## src/rtl/bi_set_reg_bank.sv

```systemverilog
// BiSet register bank: LENGTH registers at ADDR..ADDR+LENGTH-1, each RW (optionally shadowed
// behind a commit strobe) or W1C hardware status. Bus: setCtrl_i = {strobe, write, addr[15:0]}, setReply_o = {ack, rdata[31:0]}.

module bi_set_reg_lane #(
  parameter int              WIDTH  = 32,
  parameter logic [WIDTH-1:0] RST   = '0,
  parameter bit              W1C    = 1'b0,
  parameter bit              SHADOW = 1'b0
) (
  input  logic             clk_i,
  input  logic             rst_i,
  input  logic             hit,
  input  logic             we,
  input  logic [WIDTH-1:0] wdata,
  input  logic [WIDTH-1:0] hw_set,
  input  logic             commit,
  output logic [WIDTH-1:0] val,
  output logic             evt,
  output logic             dirty,
  output logic [32:0]      reply
);
  logic [WIDTH-1:0] shadow;
  logic [WIDTH-1:0] rd_val;
  logic             wr, rd;
  logic             unused_lane;

  assign wr          = hit & we;
  assign rd          = hit & ~we;
  assign rd_val      = (SHADOW && !W1C) ? shadow : val;
  assign unused_lane = ^{hw_set, commit};

  always_ff @(posedge clk_i) begin
    if (rst_i) begin
      val    <= RST;
      shadow <= RST;
      dirty  <= 1'b0;
      evt    <= 1'b0;
      reply  <= '0;
    end else begin
      evt   <= 1'b0;
      // Write replies carry zero data so the bank-level OR merge stays clean.
      reply <= {hit, rd ? 32'(rd_val) : 32'd0};
      if (W1C) begin
        val <= (val & ~(wr ? wdata : '0)) | hw_set;
        evt <= wr;
      end else if (SHADOW) begin
        // Commit applies the pre-write shadow; a same-cycle write stays pending.
        if (commit && dirty) begin
          val <= shadow;
          evt <= 1'b1;
        end
        if (wr) begin
          shadow <= wdata;
          dirty  <= 1'b1;
        end else if (commit) begin
          dirty <= 1'b0;
        end
      end else if (wr) begin
        val <= wdata;
        evt <= 1'b1;
      end
    end
  end
endmodule

module bi_set_reg_bank #(
  parameter logic [15:0]       ADDR     = 16'd1,
  parameter int                LENGTH   = 2,
  parameter int                WIDTH    = 32,
  parameter logic [31:0]       RESET    = '0,
  parameter logic [LENGTH-1:0] W1C_MASK = '0,
  parameter bit                SHADOW   = 1'b0
) (
  input  logic                          clk_i,
  input  logic                          rst_i,
  output logic [LENGTH-1:0][WIDTH-1:0]  val_o,
  output logic [LENGTH-1:0]             event_o,
  input  logic [LENGTH-1:0][WIDTH-1:0]  hwSet_i,
  input  logic                          commit_i,
  output logic                          pending_o,
  input  logic [17:0]                   setCtrl_i,
  input  logic [31:0]                   setWrite_i,
  output logic [32:0]                   setReply_o
);
  logic [LENGTH-1:0]        dirty;
  logic [LENGTH-1:0][32:0]  lane_reply;
  logic                     unused_top;

  assign unused_top = ^setWrite_i;
  assign pending_o  = |dirty;

  for (genvar i = 0; i < LENGTH; i++) begin : g_lane
    localparam logic [15:0] LA = ADDR + 16'(i);
    logic hit;
    assign hit = setCtrl_i[17] && (setCtrl_i[15:0] == LA);

    bi_set_reg_lane #(
      .WIDTH  (WIDTH),
      .RST    (RESET[WIDTH-1:0]),
      .W1C    (W1C_MASK[i]),
      .SHADOW (SHADOW)
    ) u_lane (
      .clk_i  (clk_i),
      .rst_i  (rst_i),
      .hit    (hit),
      .we     (setCtrl_i[16]),
      .wdata  (setWrite_i[WIDTH-1:0]),
      .hw_set (hwSet_i[i]),
      .commit (commit_i),
      .val    (val_o[i]),
      .evt    (event_o[i]),
      .dirty  (dirty[i]),
      .reply  (lane_reply[i])
    );
  end

  // Only the addressed lane can drive a nonzero reply, so OR is a lossless merge.
  always_comb begin
    setReply_o = '0;
    for (int i = 0; i < LENGTH; i++) setReply_o = setReply_o | lane_reply[i];
  end
endmodule
```

## config.mk

```make
export PLATFORM = asap7
export DESIGN_NAME = bi_set_reg_bank
export DESIGN_NICKNAME = d
export VERILOG_FILES = /design/src/rtl/bi_set_reg_bank.sv
export SDC_FILE = /design/constraint.sdc
export NUM_CORES = 1
export LEC_CHECK = 0
export ABC_AREA = 1
export BUFFER_PORTS_ARGS = -buffer_cell BUFx4_ASAP7_75t_R
export CAP_MARGIN = 15
export CORE_MARGIN = 2.5
export CORE_UTILIZATION = 50
export CORNER = WC
export CTS_BUF_LIST = BUFx8_ASAP7_75t_R
export CTS_CLUSTER_SIZE = 14
export DETAILED_ROUTE_END_ITERATION = 6
export GPL_TIMING_DRIVEN = 0
export PLACE_DENSITY_LB_ADDON = 0.2
export REMOVE_ABC_BUFFERS = 1
export SYNTH_ARGS = -nofsm -noshare
export SYNTH_HDL_FRONTEND = slang
export SYNTH_HIERARCHICAL = 1
export SYNTH_MINIMUM_KEEP_SIZE = 0
export SYNTH_SLANG_ARGS = --single-unit
export TNS_END_PERCENT = 50
```

## constraint.sdc

```tcl
# times in ps, capacitances in fF
create_clock -name clk_i -period 330 [get_ports clk_i]
set_input_delay 66 -clock clk_i [delete_from_list [all_inputs] [get_ports clk_i]]
set_output_delay 66 -clock clk_i [all_outputs]
set_load 5 [all_outputs]
```

==> results.ini <==
[timing]
relSlewSlack = 0.348
tightest_slew_ps = 209
setup_violations = 0
final_max_slew_viol_count = 0
hold_ws_ps = 25.9
fin_crit_sh = 0.995
hold_viol = 0
fmax_mhz = 3040
rsz0062_at_grt = true
period_needed_ps = 328
fin_skew_ps = 5.55

[final_layout]
fin_area_um2 = 139
syn_to_final_growth_pct = 33.5
drive_above_1_share = 0.438
final_core_util = 0.689
nNetsFinal = 1075
antennaDiodeCount = 0
instances_no_fill = 1074

[synthesis]
syn_area_um2 = 104
synth-seq-cells = 132
yosys.area.top_type = DFFHQNx1
synthDistinctLibCells = 22
synth_top_cell_area_share = 0.370
async_reset_ff_frac = 0
avgSynthCellArea_um2 = 0.148
netlist_instances = 703
ys_top_cells_by_count = INVx1 (198), DFFHQNx1 (132), AOI21x1 (128)
synth.most_common_cell = INVx1
synth_area_leaders = DFFHQNx1 (37%), NOR3x2 (16%), AOI21x1 (14%), NAND3x1 (10%), INVx1 (8.3%)
synth_warnings = 34
ys_seq_area_frac = 0.370
ys.flop_type = DFFHQNx1

[clock_tree]
cts_buffers = 17
tritoncts = built
clockBufferDepth = 2
clock_latency_ps = 89
root_buffer = BUFx8
postCtsHoldBufs = 0
cts.reportedPaths.clkPinSlew_ps = 23
cts.sinks = 132
htreeDepth = 4

[placed_design]
dp.cells = 940
placedInstanceArea_um2 = 122
io_buffers = 150
place_hpwl_mm = 1.50
gp_congestion = 0.511

[global_route]
grt-busiest-layer = M2
m4_usage = 0.0369
grt_pass1_wl_mm = 3.06
overflow = 0
grt.m2_usage = 0.122
grt_pass1_vias = 5744
grt_max_degree = 61
grt.m3_usage = 0.119
track_usage = 0.0634

[worst_setup_path]
cp_top_family = flip-flops
worst-path-max-fanout = 3
crit_buf_inv = 2
cp_slowest_cell = DFFHQNx1
critPathMaxStageDelay_ps = 105
crit_chain = INVx1 > BUFx6f
crit_required_ps = 264
end_kind = primary output
critical_path_arrival_ps = 262
worst-setup-path-type = reg -> out
worstSetupStartpointType = register

[min_path]
hold_class = in -> reg

[pwr]
powerDensity_mw_per_mm2 = 5290
peakVddDrop_mv = 2.09
finalPower_mw = 0.735
cellLeakagePower_nw = 2310

[route]
viasPerCell = 5.77
wl_m3_um = 975
drt-initial-drc-count = 96
finalWirelength_mm = 2.03
wl_m2_um = 706
drc_errors = 0
dr.pass1.iters = 4
antenna_left = 0
wire_per_inst_um = 1.89
vias = 6202
m4_length_um = 205

[run_status]
status = finished, final reports clean

[die]
start_util = 0.516
dieArea_um2 = 378
die_y_um = 19.4
coreArea_um2 = 202
placementRows = 52
die_w_um = 19.4
boundaryPins = 217

[job]
maxCapViolations = 0

==> timing repair <==
item                       in CTS  in global routing
gates resized for setup       146                 44
pin swaps                       5                  8
setup buffers                  20                 88
gates cloned                    0                  1
setup endpoints to repair     153                150
==> through the flow <==
| stage | setup TNS [ps] | setup WS, ps |
|---|---|---|
| 6_report | 0 | 1.59 |
| 5_1_grt | -91.6 | -14.1 |
| 4_1_cts | -101 | -8.21 |
| 3_5_place_dp | -18388 | -294 |
| 3_3_place_gp | -102514 | -1020 |
| 2_1_floorplan | -74139 | -750 |
==> worst reg2reg max path, stage delays in order (launching register included) <==
cell      delay [ps]
DFFHQNx1         103
BUFx2             47
AOI21x1           18
INVx1             17
AOI21x1           18
==> placed cells by master, fill, tap and decap left out, types with 20 or more instances in the layout <==
cell type    n
INVx1      199
NOR3x2      58
DFFHQNx1   132
OR2x2       35
NAND3x1     66
BUFx4f      43
AOI21x1    128
BUFx8       20
BUFx4       48
BUFx2       96
BUFx6f      77
==> sequential cells by signal, indices dropped and copies added (netlist names) <==
name and count:
g_lane.u_lane/val 64, g_lane.u_lane/evt 2, g_lane.u_lane/reply 66
==> layout make-up <==
class                      count  area [um2]
timing repair buffer         290        35.7
clock buffer                  20        3.50
inverter                     202        8.94
tap                          104        3.03
fill                         955        62.6
sequential                   132        38.5
tie                            2      0.0875
multi-input combinational    313        48.6
clock inverter                11       0.744
==> kinds of logic after synthesis <==
kind of cell / synth area share
AO/OA/AOI/OAI: 0.143
buffers and inverters: 0.165
flip-flops: 0.370
other: 0.000840
AND/OR/NAND/NOR: 0.321
==> per-layer routing <==
metal,up-vias,share of wire
M7,-,0
M3,246,0.48
M4,103,0.10
M5,2,0.070
M1,2576,-
M6,0,0
M2,3275,0.35
==> worst paths after layout <==
check | startpoint | cells after the start | slack [ps] | end
hold reg to reg | g_lane[0].u_lane/val[1] | 1 | 91 | g_lane[0].u_lane/reply[1]
setup / recovery | g_lane[0].u_lane/val[16] | 2 | 2 | val_o[16]
hold / removal | setWrite_i[21] | 3 | 26 | g_lane[0].u_lane/val[21]
setup reg to reg | g_lane[1].u_lane/val[8] | 4 | 107 | g_lane[1].u_lane/val[8]
==> power by group <==
part           leakage, nW  internal (mW)  switching, mW
registers              330          0.373    0.000000778
logic                 1900         0.0189         0.0321
clock network         76.3          0.169          0.140
Power figures use the tool's default switching activity.
